[src/rtl/postif_id_pkg.sv]
// Shared definitions for the postif/id pipeline boundary: state encodings,
// bubble instruction and fetch exception-vector bit positions.
package postif_id_pkg;

    typedef enum logic [1:0] {
        PIF_EMPTY   = 2'd0,
        PIF_FULL    = 2'd1,
        PIF_DISCARD = 2'd2
    } pif_state_e;

    localparam logic [31:0] PIF_NOP_INST = 32'h0000_0000;

    // Fetch-side exception bits carried in the exception vector
    localparam int EXC_ADEL_BIT = 4;
    localparam int EXC_TLBL_BIT = 5;

endpackage

[src/rtl/postif_id_chk.sv]
// Protocol checks for the postif/id boundary; holds assertions only.
module postif_id_chk
    import postif_id_pkg::*;
(
    input  logic       clk,
    input  logic       resetn,
    input  logic       flush,
    input  logic [1:0] state,
    input  logic       beat,
    input  logic       buf_valid
);

    // The stall request must keep postif from delivering a beat while the buffer is occupied
    a_no_beat_when_full: assert property (@(posedge clk) disable iff (!resetn)
        (!flush && state == PIF_FULL) |-> !beat);

    // Buffer occupancy tracks the FULL state exactly
    a_buf_matches_state: assert property (@(posedge clk) disable iff (!resetn)
        buf_valid == (state == PIF_FULL));

endmodule

[src/rtl/postif_id_skid.sv]
// One-entry holding buffer for a {pc, inst, exc} beat returned while id stalls.
module postif_id_skid
    import postif_id_pkg::*;
#(
    parameter int PC_W   = 32,
    parameter int INST_W = 32,
    parameter int EXC_W  = 32
) (
    input  logic              clk,
    input  logic              resetn,
    input  logic              load,
    input  logic              clear,
    input  logic [PC_W-1:0]   pc_in,
    input  logic [INST_W-1:0] inst_in,
    input  logic [EXC_W-1:0]  exc_in,
    output logic              valid,
    output logic [PC_W-1:0]   pc,
    output logic [INST_W-1:0] inst,
    output logic [EXC_W-1:0]  exc
);

    logic              valid_r;
    logic [PC_W-1:0]   pc_r;
    logic [INST_W-1:0] inst_r;
    logic [EXC_W-1:0]  exc_r;

    // Buffer storage: reset and clear empty it, load captures a beat
    always_ff @(posedge clk) begin
        if (!resetn) begin
            valid_r <= 1'b0;
            pc_r    <= '0;
            inst_r  <= '0;
            exc_r   <= '0;
        end else if (clear) begin
            valid_r <= 1'b0;
            pc_r    <= '0;
            inst_r  <= '0;
            exc_r   <= '0;
        end else if (load) begin
            valid_r <= 1'b1;
            pc_r    <= pc_in;
            inst_r  <= inst_in;
            exc_r   <= exc_in;
        end else begin
            valid_r <= valid_r;
            pc_r    <= pc_r;
            inst_r  <= inst_r;
            exc_r   <= exc_r;
        end
    end

    assign valid = valid_r;
    assign pc    = pc_r;
    assign inst  = inst_r;
    assign exc   = exc_r;

endmodule

[src/rtl/postif_id.sv]
// Post-fetch to decode pipeline register: completes the I-cache return, skids one
// beat while id stalls and drops a fetch that a flush has orphaned.
module postif_id
    import postif_id_pkg::*;
#(
    parameter int                PC_W     = 32,
    parameter int                INST_W   = 32,
    parameter int                EXC_W    = 32,
    parameter logic [INST_W-1:0] NOP_INST = PIF_NOP_INST[INST_W-1:0]
) (
    input  logic              clk,
    input  logic              resetn,
    input  logic              fetch_valid_i,
    input  logic [PC_W-1:0]   pc_i,
    input  logic [INST_W-1:0] inst_i,
    input  logic [EXC_W-1:0]  exception_type_i,
    input  logic              inst_stall_i,
    input  logic              id_stall_i,
    input  logic              flush_i,
    output logic              id_valid_o,
    output logic [PC_W-1:0]   id_pc_o,
    output logic [INST_W-1:0] id_inst_o,
    output logic [EXC_W-1:0]  id_exception_type_o,
    output logic              stall_req_o
);

    pif_state_e        state_r, state_nxt_s;
    logic              id_valid_r, id_valid_nxt_s;
    logic [PC_W-1:0]   id_pc_r, id_pc_nxt_s;
    logic [INST_W-1:0] id_inst_r, id_inst_nxt_s;
    logic [EXC_W-1:0]  id_exc_r, id_exc_nxt_s;

    logic              exc_nz_s, beat_s, miss_s, ret_s;
    logic [INST_W-1:0] beat_inst_s;
    logic              skid_load_s, skid_clear_s, skid_valid_s;
    logic [PC_W-1:0]   skid_pc_s;
    logic [INST_W-1:0] skid_inst_s;
    logic [EXC_W-1:0]  skid_exc_s;

    // A faulting fetch never touched the cache, so it completes at once as a NOP
    assign exc_nz_s    = |exception_type_i;
    assign beat_s      = fetch_valid_i & (~inst_stall_i | exc_nz_s);
    assign miss_s      = fetch_valid_i & inst_stall_i & ~exc_nz_s;
    assign ret_s       = fetch_valid_i & ~inst_stall_i;
    assign beat_inst_s = exc_nz_s ? NOP_INST : inst_i;

    postif_id_skid #(
        .PC_W   (PC_W),
        .INST_W (INST_W),
        .EXC_W  (EXC_W)
    ) u_skid (
        .clk     (clk),
        .resetn  (resetn),
        .load    (skid_load_s),
        .clear   (skid_clear_s),
        .pc_in   (pc_i),
        .inst_in (beat_inst_s),
        .exc_in  (exception_type_i),
        .valid   (skid_valid_s),
        .pc      (skid_pc_s),
        .inst    (skid_inst_s),
        .exc     (skid_exc_s)
    );

    // Next-state, id register and buffer control; flush overrides the state actions
    always_comb begin
        state_nxt_s    = state_r;
        id_valid_nxt_s = id_valid_r;
        id_pc_nxt_s    = id_pc_r;
        id_inst_nxt_s  = id_inst_r;
        id_exc_nxt_s   = id_exc_r;
        skid_load_s    = 1'b0;
        skid_clear_s   = 1'b0;
        if (flush_i) begin
            id_valid_nxt_s = 1'b0;
            id_inst_nxt_s  = NOP_INST;
            id_exc_nxt_s   = '0;
            skid_clear_s   = 1'b1;
            state_nxt_s    = miss_s ? PIF_DISCARD : PIF_EMPTY;
        end else begin
            case (state_r)
                PIF_EMPTY: begin
                    if (!id_stall_i) begin
                        if (beat_s) begin
                            id_valid_nxt_s = 1'b1;
                            id_pc_nxt_s    = pc_i;
                            id_inst_nxt_s  = beat_inst_s;
                            id_exc_nxt_s   = exception_type_i;
                        end else begin
                            id_valid_nxt_s = 1'b0;
                            id_inst_nxt_s  = NOP_INST;
                            id_exc_nxt_s   = '0;
                        end
                    end else if (beat_s) begin
                        skid_load_s = 1'b1;
                        state_nxt_s = PIF_FULL;
                    end else begin
                        state_nxt_s = PIF_EMPTY;
                    end
                end
                PIF_FULL: begin
                    if (!id_stall_i) begin
                        id_valid_nxt_s = 1'b1;
                        id_pc_nxt_s    = skid_pc_s;
                        id_inst_nxt_s  = skid_inst_s;
                        id_exc_nxt_s   = skid_exc_s;
                        skid_clear_s   = 1'b1;
                        state_nxt_s    = PIF_EMPTY;
                    end else begin
                        state_nxt_s = PIF_FULL;
                    end
                end
                PIF_DISCARD: begin
                    if (!id_stall_i) begin
                        id_valid_nxt_s = 1'b0;
                        id_inst_nxt_s  = NOP_INST;
                        id_exc_nxt_s   = '0;
                    end else begin
                        id_valid_nxt_s = id_valid_r;
                    end
                    if (ret_s) begin
                        state_nxt_s = PIF_EMPTY;
                    end else begin
                        state_nxt_s = PIF_DISCARD;
                    end
                end
                default: begin
                    id_valid_nxt_s = 1'b0;
                    id_inst_nxt_s  = NOP_INST;
                    id_exc_nxt_s   = '0;
                    skid_clear_s   = 1'b1;
                    state_nxt_s    = PIF_EMPTY;
                end
            endcase
        end
    end

    // State and id output registers
    always_ff @(posedge clk) begin
        if (!resetn) begin
            state_r    <= PIF_EMPTY;
            id_valid_r <= 1'b0;
            id_pc_r    <= '0;
            id_inst_r  <= NOP_INST;
            id_exc_r   <= '0;
        end else begin
            state_r    <= state_nxt_s;
            id_valid_r <= id_valid_nxt_s;
            id_pc_r    <= id_pc_nxt_s;
            id_inst_r  <= id_inst_nxt_s;
            id_exc_r   <= id_exc_nxt_s;
        end
    end

    // Hold pc/postif while anything downstream or the cache is not ready
    always_comb begin
        if (flush_i) begin
            stall_req_o = 1'b0;
        end else begin
            stall_req_o = (state_r == PIF_FULL) | id_stall_i | miss_s |
                          (state_r == PIF_DISCARD);
        end
    end

    assign id_valid_o          = id_valid_r;
    assign id_pc_o             = id_pc_r;
    assign id_inst_o           = id_inst_r;
    assign id_exception_type_o = id_exc_r;

    postif_id_chk u_chk (
        .clk       (clk),
        .resetn    (resetn),
        .flush     (flush_i),
        .state     (state_r),
        .beat      (beat_s),
        .buf_valid (skid_valid_s)
    );

endmodule

[config.mk]
export PLATFORM = asap7
export DESIGN_NAME = postif_id
export DESIGN_NICKNAME = d
export VERILOG_FILES = /design/src/rtl/postif_id_pkg.sv /design/src/rtl/postif_id_chk.sv /design/src/rtl/postif_id_skid.sv /design/src/rtl/postif_id.sv
export SDC_FILE = /design/constraint.sdc
export NUM_CORES = 1
export LEC_CHECK = 0
export ABC_AREA = 1
export BUFFER_PORTS_ARGS = -buffer_cell BUFx2_ASAP7_75t_R
export CORE_MARGIN = 2.5
export CORE_UTILIZATION = 45
export CORNER = TC
export DETAILED_ROUTE_END_ITERATION = 10
export PLACE_DENSITY = 0.67
export SLEW_MARGIN = 20
export SYNTH_ARGS = -nofsm -noshare
export SYNTH_HDL_FRONTEND = slang
export SYNTH_SLANG_ARGS = --single-unit
[constraint.sdc]
# times in ps, capacitances in fF
create_clock -name clk -period 353 [get_ports clk]
set_input_delay 0 -clock clk [delete_from_list [all_inputs] [get_ports clk]]
set_output_delay 0 -clock clk [all_outputs]
set_load 1 [all_outputs]
=== Word-level counts from Yosys, hierarchy flattened ===
Index checks and enable logic that the tools add are counted.

* Word-level logic and storage cells: 68
* Flip-flop bits (word level): 195
* Output and inout bits: 98
* Input port bits: 102

* Reductions and logical operators: 8
* Bitwise operators: 12
* Equality and inequality tests: 7
* Mux-type cells: 33

{| class="wikitable"
|+ Operators with widths
! cell !! number
|-
| $mux 32 || 11
|-
| $pmux 32 s3 || 2
|-
| $pmux 32 s2 || 1
|-
| $reduce_or 32->1 || 1
|-
| $mux 1 || 12
|-
| $mux 2 || 4
|-
| $ne 2x2->1 const B || 4
|-
| $pmux 2 s3 || 1
|-
| $reduce_or 2->1 || 3
|-
| $reduce_and 5->1 || 1
|-
| $and 1x1->1 || 4
|-
| $not 1->1 || 4
|-
| $or 1x1->1 || 4
|-
| $ne 3x3->1 const B || 1
|-
| $pmux 1 s3 || 1
|-
| $reduce_and 3->1 || 1
|-
| $eq 2x1->1 const B || 1
|-
| $eq 2x2->1 const B || 1
|-
| $logic_not 2->1 || 1
|-
| $pmux 1 s2 || 1
|-
| $reduce_bool 2->1 || 1
|}

=== Longest topological paths before layout ===
Gate-level depths: netlist of run 1.

* Depth after elaboration: 7
* Gate-level depth with buffers: 11
* Gate-level depth less buffers: 9

=== Hierarchy ===
Synthesis of run 1 repeated with hierarchy kept, for this count alone.

* Cells, all modules: 1359
* Area total of the unflattened synthesis: 159.928 um^2

{| class="wikitable"
|+ Modules (own cells, without submodules)
! module !! sequential area each (um^2) !! instances !! cells an instance !! area an instance (um^2)
|-
| postif_id || 28.868 || 1 || 842 || 96.126
|-
| postif_id_skid || 28.285 || 1 || 517 || 63.802
|}

=== Worst setup path before layout of run 1 ===
Ideal clock, no wire load.

* Kind: register -> register
* Start point: register state_r[0]
* End point: register u_skid.exc_r[10] (netlist: u_skid.exc[10])
* Data required time: 332.5 ps
* Data arrival time: 267.5 ps
* Setup slack: 65.0 ps
* Clock period less this slack: 288.0 ps
* Setup time: 20.5 ps
* Path buffers: 4
* Cell stages (with the launch flop): 11
* Cell sequence: DFFHQNx1 -> BUFx3 -> INVx2 -> NAND2x1 -> NOR2x1 -> OA21x2 -> BUFx3 -> BUFx4f -> BUFx2 -> OAI21x1 -> NOR2x2

* Word-level cells in the longest chain between the ends: 5
* Elaborated cells on any way between the ends: 9
* Classes of those cells: eq/ne (2); mux (4); reduce/logical (3)

{| class="wikitable"
|+ RTL lines
! what !! line !! source
|-
| from (decl) || postif_id.sv:27 || <nowiki>pif_state_e state_r, state_nxt_s;</nowiki>
|-
| from (signal assigned) || postif_id.sv:147 || <nowiki>state_r <= state_nxt_s;</nowiki>
|-
| $eq 2x2->1 or $logic_not 2->1 (tied branches) || postif_id.sv:81 || <nowiki>case (state_r)</nowiki>
|-
| $reduce_or 2->1 (no line) || n/a ||
|-
| $pmux 1 s2 || postif_id.sv:81 ||
|-
| $mux 1 || postif_id.sv:74 || <nowiki>if (flush_i) begin</nowiki>
|-
| $reduce_or 2->1 (no line) || n/a ||
|-
| to (signal assigned) || postif_id_skid.sv:43 || <nowiki>exc_r <= exc_in;</nowiki>
|-
| to (signal assigned) || postif_id_skid.sv:48 || <nowiki>exc_r <= exc_r;</nowiki>
|-
| to (decl) || postif_id_skid.sv:25 || <nowiki>logic [EXC_W-1:0] exc_r;</nowiki>
|}

Several ways; a longest one is shown, not always the timed one.
A chain may end at the register's enable or synchronous reset.

=== Worst setup path after layout of run 1 ===
* Start point: register state_r[1]
* End point: register id_pc_r[12] (netlist: id_pc_o[12])

* Word-level cells in the longest chain between the ends: 3
* Elaborated cells on any way between the ends: 8
* Classes of those cells: eq/ne (4); mux (1); reduce/logical (3)

{| class="wikitable"
|+ RTL lines
! what !! line !! source
|-
| $eq 2x1->1 or $logic_not 2->1 (tied branches) || postif_id.sv:81 ||
|-
| $ne 2x2->1 (no line) or $reduce_bool 2->1 (tied branches) || n/a ||
|-
| $reduce_and 5->1 (no line) || n/a ||
|-
| to (signal assigned) || postif_id.sv:149 || <nowiki>id_pc_r <= id_pc_nxt_s;</nowiki>
|-
| to (decl) || postif_id.sv:29 || <nowiki>logic [PC_W-1:0] id_pc_r, id_pc_nxt_s;</nowiki>
|}

Several ways; a longest one is shown, not always the timed one.

==> flow_metrics.env, run 1 <==
export IMPL_run_status="complete, no violations"
export IMPL_filler_cell_count=1786
export IMPL_criticalPathCategory="reg -> reg"
export IMPL_multiInputGateArea_um2=91.40
export IMPL_post_cts_setup_buffers=0
export IMPL_vias_in_the_first_global_route=11360
export IMPL_synth_cells=1187
export IMPL_synth_seq_cells=195
export IMPL_drt_iter0_drcs=121
export IMPL_layout_drive_gt1_share_pct=58.03
export IMPL_wl_mm=3.718
export IMPL_placeableCoreArea_um2=361.3
export IMPL_die_height_um=24.16
export IMPL_min_delay_path_class="in -> reg"
export IMPL_synth_top_cells_by_area="DFFHQNx1_ASAP7_75t_R 34%, AND2x4_ASAP7_75t_R 8.0%, NOR2x2_ASAP7_75t_R 8.0%, AOI21x1_ASAP7_75t_R 7.1%, OAI21x1_ASAP7_75t_R 6.9%"
export IMPL_ctsLongestPathBuffers=2
export IMPL_timing_critical_path_slowest_cell_delay_ps=71
export IMPL_tritoncts="built"
export IMPL_num_nets_final=1919
export IMPL_timing_critical_path_max_delay_family="simple AND/OR/NAND/NOR gates"
export IMPL_routed_via_density=6.119
export IMPL_critical_path_buf_inv_count=2
export IMPL_dp_final_hpwl_mm=2.466
export IMPL_syn_to_layout_area_delta_pct=31.07
export IMPL_synth_cell_area_um2=165.3
export IMPL_grt_util_all_layers_pct=7.585
export IMPL_critical_path_arrival_ps=413
export IMPL_placed_inst_area_um2=176.2
export IMPL_die_w_um=24.16
export IMPL_wl_m4_um=297
export IMPL_rr_startpoint="state_r[1]"
export IMPL_residual_drc=0
export IMPL_finalSetupTns_ps=0
export IMPL_hold_viol=0
export IMPL_synth_nets=1289
export IMPL_clk_root_buffer_cell="BUFx4_ASAP7_75t_R"
export IMPL_cp_start_kind="flip-flop"
export IMPL_critPathCaptureType="flip-flop"
export IMPL_fin_skew_ps=6.749
export IMPL_synth_ff_type="DFFHQNx1_ASAP7_75t_R"
export IMPL_io_buffer_count=199
export IMPL_dr_wl_m3_mm=1.806
export IMPL_leakagePower_uw=0.2071
export IMPL_period_share_pct=94.38
export IMPL_syn_mean_instance_area_um2=0.1392
export IMPL_start_util_pct=45.74
export IMPL_route_layer_m2_wl_mm=1.438
export IMPL_crit_path_start="state_r[1]"
export IMPL_htree_levels=4
export IMPL_grt_start_max_net_pins=130
export IMPL_synth_warnings=1
export IMPL_critPathMaxFanout=73
export IMPL_post_drt_wl_per_cell_um=1.887
export IMPL_clock_latency_on_the_worst_skew_pair_ps=89
export IMPL_timing_hold_worst_start="pc_i[3]"
export IMPL_sequential_to_total_area_share_from_yosys_stat_pct=34.41
export IMPL_worstPathRequired_ps=433
export IMPL_antennaDiodeCount=0
export IMPL_most_common_cell_in_the_synthesized_netlist="DFFHQNx1_ASAP7_75t_R"
export IMPL_cts_buffers=17
export IMPL_gp_congestion=0.5279
export IMPL_yosys_area_top_type_share_pct=34.41
export IMPL_finalMaxSlewViolations=0
export IMPL_setup_violations_final=0
export IMPL_synth_top_cells_by_count="195 x DFFHQNx1_ASAP7_75t_R, 104 x INVx1_ASAP7_75t_R, 101 x AOI21x1_ASAP7_75t_R"
export IMPL_floorplan_rows=70
export IMPL_critical_path_slowest_cell="DFFHQNx1_ASAP7_75t_R"
export IMPL_fin_area_um2=216.6
export IMPL_firstDrtPassIters=4
export IMPL_timing_final_crit_period_ps=333.2
export IMPL_dr_vias=12060
export IMPL_synth_async_sr_flop_share_pct=0
export IMPL_synth_top_area_cell="DFFHQNx1_ASAP7_75t_R"
export IMPL_hold_worst_slack_ps=4.920
export IMPL_power_per_cell_area_nw_per_um2=7535
export IMPL_dpl_worst_slack_ps=55.57
export IMPL_yosysUniqueCellTypes=23
export IMPL_clk_pin_slew_ps=19
export IMPL_die_area_um2=583.9
export IMPL_fmax_ghz=3.002
export IMPL_register_area_um2=56.86
export IMPL_detail_route_antenna_nets=0
export IMPL_overflow=0
export IMPL_rsz_0062_raised_after_global_routing="false"
export IMPL_vdd_ir_drop_worst_mv=3.851
export IMPL_timing_final_ws_setup_ps=19.83
export IMPL_crit_path_cell_trace="NAND2x1, BUFx12f, BUFx24, NOR2x1, AO21x1, NAND3x1, AOI21x1"
export IMPL_timing_max_cap_violations=0
export IMPL_timing_max_slew_rel_slack_pct=46.70
export IMPL_pin_count=200
export IMPL_slew_at_the_pin_with_the_worst_max_slew_slack_ps=170.6
export IMPL_cts_num_sinks=195
export IMPL_wire_length_of_the_first_global_routing_pass_mm=5.794
-- metal layers --
layer  up-vias  part of all wire (%)  global-route usage [%]
M3         513                    49                   15.37
M6           0                     0                       0
M1        5033                     -                       -
M4         123                   8.0                   2.744
M5           0                   4.7                   2.639
M2        6386                    39                   16.12
M7           -                     0                       0
-- final cells by class --
cell class	count	area share, %
Multi-Input combinational cell	794	42.20
Sequential cell	195	26.25
Timing Repair Buffer	703	24.62
Clock buffer	27	2.639
Inverter	106	2.174
Tap cell	140	1.885
Clock inverter	5	0.2356
-- cell families after synthesis --
family / Yosys count / share of synthesized area, %
AO/OA/AOI/OAI: 362 / 23.26
buffers and inverters: 198 / 10.29
flip-flops: 195 / 34.41
AND/OR/NAND/NOR: 432 / 32.05
-- registers in the layout, indices dropped and copies added, names as in the netlist --
register / cells
u_skid.inst: 32
state_r: 2
u_skid.pc: 32
id_inst_o: 32
id_pc_o: 32
u_skid.exc: 32
id_exception_type_o: 32
id_valid_o: 1
-- metrics by stage --
stage / instances / utilization (%) / power, uW
4_1_cts: 1809 / 56.60 / 1618
3_5_place_dp: 1475 / 48.77 / 983.4
2_1_floorplan: 1187 / - / 940.7
5_1_grt: 1970 / 59.95 / 1675
3_3_place_gp: 1475 / 48.77 / 981.9
6_report: 1970 / 59.95 / 1632
-- worst register-to-register path, delay by kind of cell, from the launching register on --
family,cells,stage delay (ps)
AO/OA/AOI/OAI,2,42
buffers and inverters,2,83
flip-flops,1,71
AND/OR/NAND/NOR,3,129
-- where the power goes --
| group | leakage, uW | switching (uW) | internal, uW | total [uW] |
|---|---|---|---|---|
| registers | 0.0431 | 10.5 | 678 | 688 |
| clock network | 0.00922 | 253 | 345 | 597 |
| logic | 0.155 | 173 | 173 | 346 |
-- layout by cell type (no fill, tap or decap), drive strengths merged --
master / instances
INV: 111
DFFHQN: 195
NAND3: 34
NOR2: 153
OR2: 1
NAND2: 110
NOR3: 1
AND2: 130
OR3: 1
AOI21: 101
AO21: 97
BUF: 730
OAI21: 98
AND3: 2
OA21: 66
-- final timing paths --
check             endpoint  slack, ps  depth (start not counted)
max            id_pc_o[12]         20                          7
min reg2reg  id_inst_o[22]         66                          2
max reg2reg    id_pc_o[12]         20                          7
min             id_pc_o[3]          5                          6
-- repair_timing --
action,4_1_cts,5_1_grt
hold buffers,302,160
resized for setup,1,0
endpoints found under the setup margin,1,0
endpoints found under the hold margin,195,117
Note: power is estimated with default switching activity, not from simulation.
==> run 2, diff against run 1 <==
==> constraint.sdc (replaced) <==
# times in ps, capacitances in fF
create_clock -name clk -period 353 [get_ports clk]
set_input_delay 17.65 -clock clk [delete_from_list [all_inputs] [get_ports clk]]
set_output_delay 17.65 -clock clk [all_outputs]
set_load 1 [all_outputs]
==> flow_metrics.env, run 2 (synthesized netlist as in run 1, its figures left out) <==
export IMPL_run_status="complete, no violations"
export IMPL_gp_congestion=0.5324
export IMPL_fin_area_um2=206.6
export IMPL_cts_buffers=17
export IMPL_grt_start_max_net_pins=66
export IMPL_tritoncts="built"
export IMPL_final_core_util_pct=57.18
export IMPL_post_drt_wl_per_cell_um=1.987
export IMPL_timing_max_slew_rel_slack_pct=49.26
export IMPL_clk_pin_slew_ps=19
export IMPL_vias_in_the_first_global_route=11430
export IMPL_critical_path_arrival_ps=315
export IMPL_criticalPathCategory="reg -> out"
export IMPL_most_common_cell_after_layout_fill_and_taps_aside="BUFx2_ASAP7_75t_R"
export IMPL_fin_skew_ps=6.551
export IMPL_num_nets_final=1784
export IMPL_setup_violations_final=0
export IMPL_clk_root_buffer_cell="BUFx4_ASAP7_75t_R"
export IMPL_power_clock_fraction_pct=36.0
export IMPL_clock_latency_on_the_worst_skew_pair_ps=87
export IMPL_hold_viol=0
export IMPL_syn_to_layout_area_delta_pct=25.02
export IMPL_period_share_pct=94.37
export IMPL_start_util_pct=45.74
export IMPL_rsz_0062_raised_after_global_routing="false"
export IMPL_filler_cell_count=1831
export IMPL_drt_iter0_drcs=157
export IMPL_power_share_sequential_pct=43.3
export IMPL_residual_drc=0
export IMPL_dr_vias=11600
export IMPL_ctsLongestPathBuffers=2
export IMPL_cell_internal_pwr_uw=1171
export IMPL_die_w_um=24.16
export IMPL_cts_num_sinks=195
export IMPL_fmax_ghz=3.002
export IMPL_final_cell_mix="532 x BUFx2_ASAP7_75t_R, 195 x DFFHQNx1_ASAP7_75t_R, 101 x INVx1_ASAP7_75t_R, 101 x AOI21x1_ASAP7_75t_R, 98 x OAI21x1_ASAP7_75t_R"
export IMPL_pin_count=200
export IMPL_layout_drive_gt1_share_pct=54.75
export IMPL_power_per_cell_area_nw_per_um2=7700
export IMPL_timing_final_crit_period_ps=333.1
export IMPL_power_switching_uw=419.8
export IMPL_htree_levels=4
export IMPL_wire_length_of_the_first_global_routing_pass_mm=5.799
export IMPL_post_cts_setup_buffers=0
export IMPL_dp_final_hpwl_mm=2.500
export IMPL_finalSetupTns_ps=0
export IMPL_slew_at_the_pin_with_the_worst_max_slew_slack_ps=162.4
export IMPL_timing_max_cap_violations=0
export IMPL_die_area_um2=583.9
export IMPL_floorplan_rows=70
export IMPL_finalMaxSlewViolations=0
export IMPL_io_buffer_count=199
export IMPL_die_height_um=24.16
export IMPL_detail_route_antenna_nets=0
export IMPL_critPathCaptureType="output port"
export IMPL_routed_via_density=6.320
export IMPL_leakagePower_uw=0.1939
export IMPL_antennaDiodeCount=0
export IMPL_firstDrtPassIters=4
export IMPL_worstPathRequired_ps=335
export IMPL_wl_mm=3.646
export IMPL_placed_inst_area_um2=176.0
export IMPL_critPathMaxFanout=65
export IMPL_power_combinational_fraction_pct=20.7
export IMPL_power_switching_share_pct=26.39
export IMPL_vdd_ir_drop_worst_mv=3.375
export IMPL_placeableCoreArea_um2=361.3
export IMPL_overflow=0
export IMPL_grt_util_all_layers_pct=7.591
export IMPL_cp_start_kind="flip-flop"
export IMPL_min_delay_path_class="in -> reg"
[run 2: path summary, 6_finish.rpt]
kind,start,endpoint,slack (ps),cells after the start
max reg2reg,state_r[1],u_skid.pc[15],39,8
min reg2reg,u_skid.inst[31],id_inst_o[31],63,2
min,inst_i[21],u_skid.inst[21],7,6
max,state_r[1],stall_req_o,20,5
[run 2: critical path: stages (launching register included)]
cell                  delay (ps)
DFFHQNx1_ASAP7_75t_R          74
NAND2x2_ASAP7_75t_R           37
BUFx24_ASAP7_75t_R            36
AND3x1_ASAP7_75t_R            34
AOI21x1_ASAP7_75t_R           15
BUFx2_ASAP7_75t_R             23
[run 2: layer usage]
metal	routed length, um	track usage [%]
M2	1414	16.04
M3	1787	15.64
M4	271	2.540
M5	172	2.612
M6	0	0
M7	0	0
[run 2: repair_timing]
action / CTS / global route
hold endpoints to repair: 195 / 27
resized for setup: 5 / 0
endpoints found under the setup margin: 1 / 0
hold buffers: 302 / 28
[run 2: layout make-up]
class                      instances  area (um2)  area share, %
sequential                       195       56.86          27.52
timing repair buffer             568       43.55          21.08
clock inverter                     3      0.2479         0.1200
tap                              140       4.082          1.976
clock buffer                      29       5.686          2.752
inverter                         106       4.709          2.279
multi-input combinational        794       91.46          44.27
[run 2: power by group through the flow]
stage,sequential [uW],combinational [uW],clock [uW]
2_1_floorplan,711,229,0
3_3_place_gp,713,268,0
3_5_place_dp,713,270,0
4_1_cts,689,326,583
5_1_grt,688,346,601
6_report,689,330,572
[run 2: through the flow]
step	hold slack (ps)	std cells	setup WS, ps	power, uW
2_1_floorplan	26.19	1187	64.99	940.7
3_3_place_gp	46.41	1472	41.02	980.8
3_5_place_dp	46.70	1472	34.43	982.9
4_1_cts	-30.38	1807	7.308	1599
5_1_grt	0.6731	1835	2.339	1635
6_report	7.233	1835	19.88	1591
==> run 3, diff against run 2 <==
--- a/config.mk
+++ b/config.mk
@@ -11,7 +11,7 @@
 export CORE_UTILIZATION = 45
 export CORNER = TC
 export DETAILED_ROUTE_END_ITERATION = 10
-export PLACE_DENSITY = 0.67
+export PLACE_DENSITY = 0.7
 export SLEW_MARGIN = 20
 export SYNTH_ARGS = -nofsm -noshare
 export SYNTH_HDL_FRONTEND = slang
==> constraint.sdc (replaced) <==
# times in ps, capacitances in fF
create_clock -name clk -period 300 [get_ports clk]
set_input_delay 15 -clock clk [delete_from_list [all_inputs] [get_ports clk]]
set_output_delay 15 -clock clk [all_outputs]
set_load 1 [all_outputs]
==> flow_metrics.env, run 3 (synthesized netlist as in run 1, its figures left out) <==
export IMPL_timing_hold_worst_start="pc_i[10]"
export IMPL_overflow=0
export IMPL_wl_mm=3.804
export IMPL_antennaDiodeCount=0
export IMPL_worstPathRequired_ps=375
export IMPL_hold_viol=0
export IMPL_crit_path_start="state_r[0]"
export IMPL_detail_route_antenna_nets=0
export IMPL_clock_latency_on_the_worst_skew_pair_ps=89
export IMPL_syn_to_layout_area_delta_pct=27.97
export IMPL_multiInputGateArea_um2=91.46
export IMPL_layout_drive_gt1_share_pct=56.00
export IMPL_clk_root_buffer_cell="BUFx4_ASAP7_75t_R"
export IMPL_final_cell_mix="561 x BUFx2_ASAP7_75t_R, 194 x DFFHQNx1_ASAP7_75t_R, 101 x INVx1_ASAP7_75t_R, 101 x AOI21x1_ASAP7_75t_R, 98 x OAI21x1_ASAP7_75t_R"
export IMPL_setup_violations_final=0
export IMPL_dp_final_hpwl_mm=2.493
export IMPL_cp_start_kind="flip-flop"
export IMPL_io_buffer_count=199
export IMPL_setup_slack_reg_to_reg_ps=10
export IMPL_grt_start_max_net_pins=65
export IMPL_min_delay_path_class="in -> reg"
export IMPL_power_per_cell_area_nw_per_um2=8787
export IMPL_grt_util_all_layers_pct=7.811
export IMPL_filler_cell_count=1795
export IMPL_cts_buffers=17
export IMPL_criticalPathCategory="reg -> reg"
export IMPL_fin_skew_ps=5.936
export IMPL_most_common_cell_after_layout_fill_and_taps_aside="BUFx2_ASAP7_75t_R"
export IMPL_die_height_um=24.16
export IMPL_slew_at_the_pin_with_the_worst_max_slew_slack_ps=167.9
export IMPL_vdd_ir_drop_worst_mv=3.847
export IMPL_pin_count=200
export IMPL_leakagePower_uw=0.2022
export IMPL_cts_num_sinks=195
export IMPL_hold_worst_slack_ps=4.396
export IMPL_timing_max_cap_violations=0
export IMPL_die_w_um=24.16
export IMPL_wire_length_of_the_first_global_routing_pass_mm=5.914
export IMPL_dr_vias=11790
export IMPL_num_nets_final=1831
export IMPL_critical_path_arrival_ps=365
export IMPL_routed_via_density=6.266
export IMPL_register_area_um2=56.88
export IMPL_finalMaxSlewViolations=0
export IMPL_die_area_um2=583.9
export IMPL_final_core_util_pct=58.53
export IMPL_fmax_ghz=3.453
export IMPL_critPathMaxFanout=32
export IMPL_run_status="complete, no violations"
export IMPL_firstDrtPassIters=4
export IMPL_clk_pin_slew_ps=17
export IMPL_period_share_pct=96.53
export IMPL_timing_final_crit_period_ps=289.6
export IMPL_vias_in_the_first_global_route=11470
export IMPL_timing_max_slew_rel_slack_pct=47.52
export IMPL_floorplan_rows=70
export IMPL_start_util_pct=45.74
export IMPL_critPathCaptureType="flip-flop"
export IMPL_htree_levels=4
export IMPL_rr_startpoint="state_r[0]"
export IMPL_tritoncts="built"
export IMPL_residual_drc=0
export IMPL_drt_iter0_drcs=223
export IMPL_post_drt_wl_per_cell_um=2.022
export IMPL_placeableCoreArea_um2=361.3
export IMPL_gp_congestion=0.5396
export IMPL_ctsLongestPathBuffers=2
## run 3: through the flow
step	worst slack [ps]	setup TNS, ps	power, uW	area, um2	cells
floorplan	11.99	0	1107	165.3	1187
global placement	4.864	0	1159	177.2	1476
detailed placement	2.292	0	1162	177.2	1476
CTS	0.3391	0	1851	205.8	1815
global route	-0.8847	-1.255	1910	211.5	1881
finish	10.40	0	1858	211.5	1881
## run 3: repair_timing
action / in CTS / in global routing
gates cloned: 2 / 2
pin swaps: 1 / 4
hold buffers: 303 / 56
setup buffers: 3 / 8
hold endpoints to repair: 195 / 54
gates resized for setup: 2 / 6
setup endpoints to repair: 1 / 25
## run 3: layout make-up
| type | instances | area share, % |
|---|---|---|
| tap | 140 | 1.931 |
| timing repair buffer | 615 | 23.10 |
| sequential | 195 | 26.90 |
| inverter | 106 | 2.227 |
| multi-input combinational | 794 | 43.25 |
| clock inverter | 4 | 0.1724 |
| clock buffer | 27 | 2.420 |
## run 3: critical path: stages (launching register included)
cell and delay [ps]:
DFFHQNx1_ASAP7_75t_R 58, INVx2_ASAP7_75t_R 18, NAND2x2_ASAP7_75t_R 16, BUFx6f_ASAP7_75t_R 21, NOR2x1_ASAP7_75t_R 12, OA21x2_ASAP7_75t_R 33, BUFx16f_ASAP7_75t_R 29, OAI21x1_ASAP7_75t_R 19
BUFx2_ASAP7_75t_R 26, NOR2x2_ASAP7_75t_R 9, BUFx2_ASAP7_75t_R 17
## run 3: report_power, final
group          switching [uW]  internal [uW]
logic                     204            203
registers                12.3            799
clock network             284            356
total                     501           1360
## run 3: path summary, 6_finish.rpt
kind / to / cells past startpoint
setup / recovery: u_skid.pc[15] / 10
hold / removal: u_skid.pc[10] / 6
setup reg to reg: u_skid.pc[15] / 10
hold reg to reg: id_inst_o[23] / 2
## run 3: routing by layer
metal / routed length, um / vias to the layer above / share of wire (%) / GRT usage [%]
M7: 0 / - / 0 / 0
M1: - / 4856 / - / -
M5: 183 / 0 / 4.8 / 2.707
M2: 1409 / 6288 / 37 / 16.29
M6: 0 / 0 / 0 / 0
M4: 341 / 131 / 9.0 / 2.987
M3: 1870 / 512 / 49 / 15.96
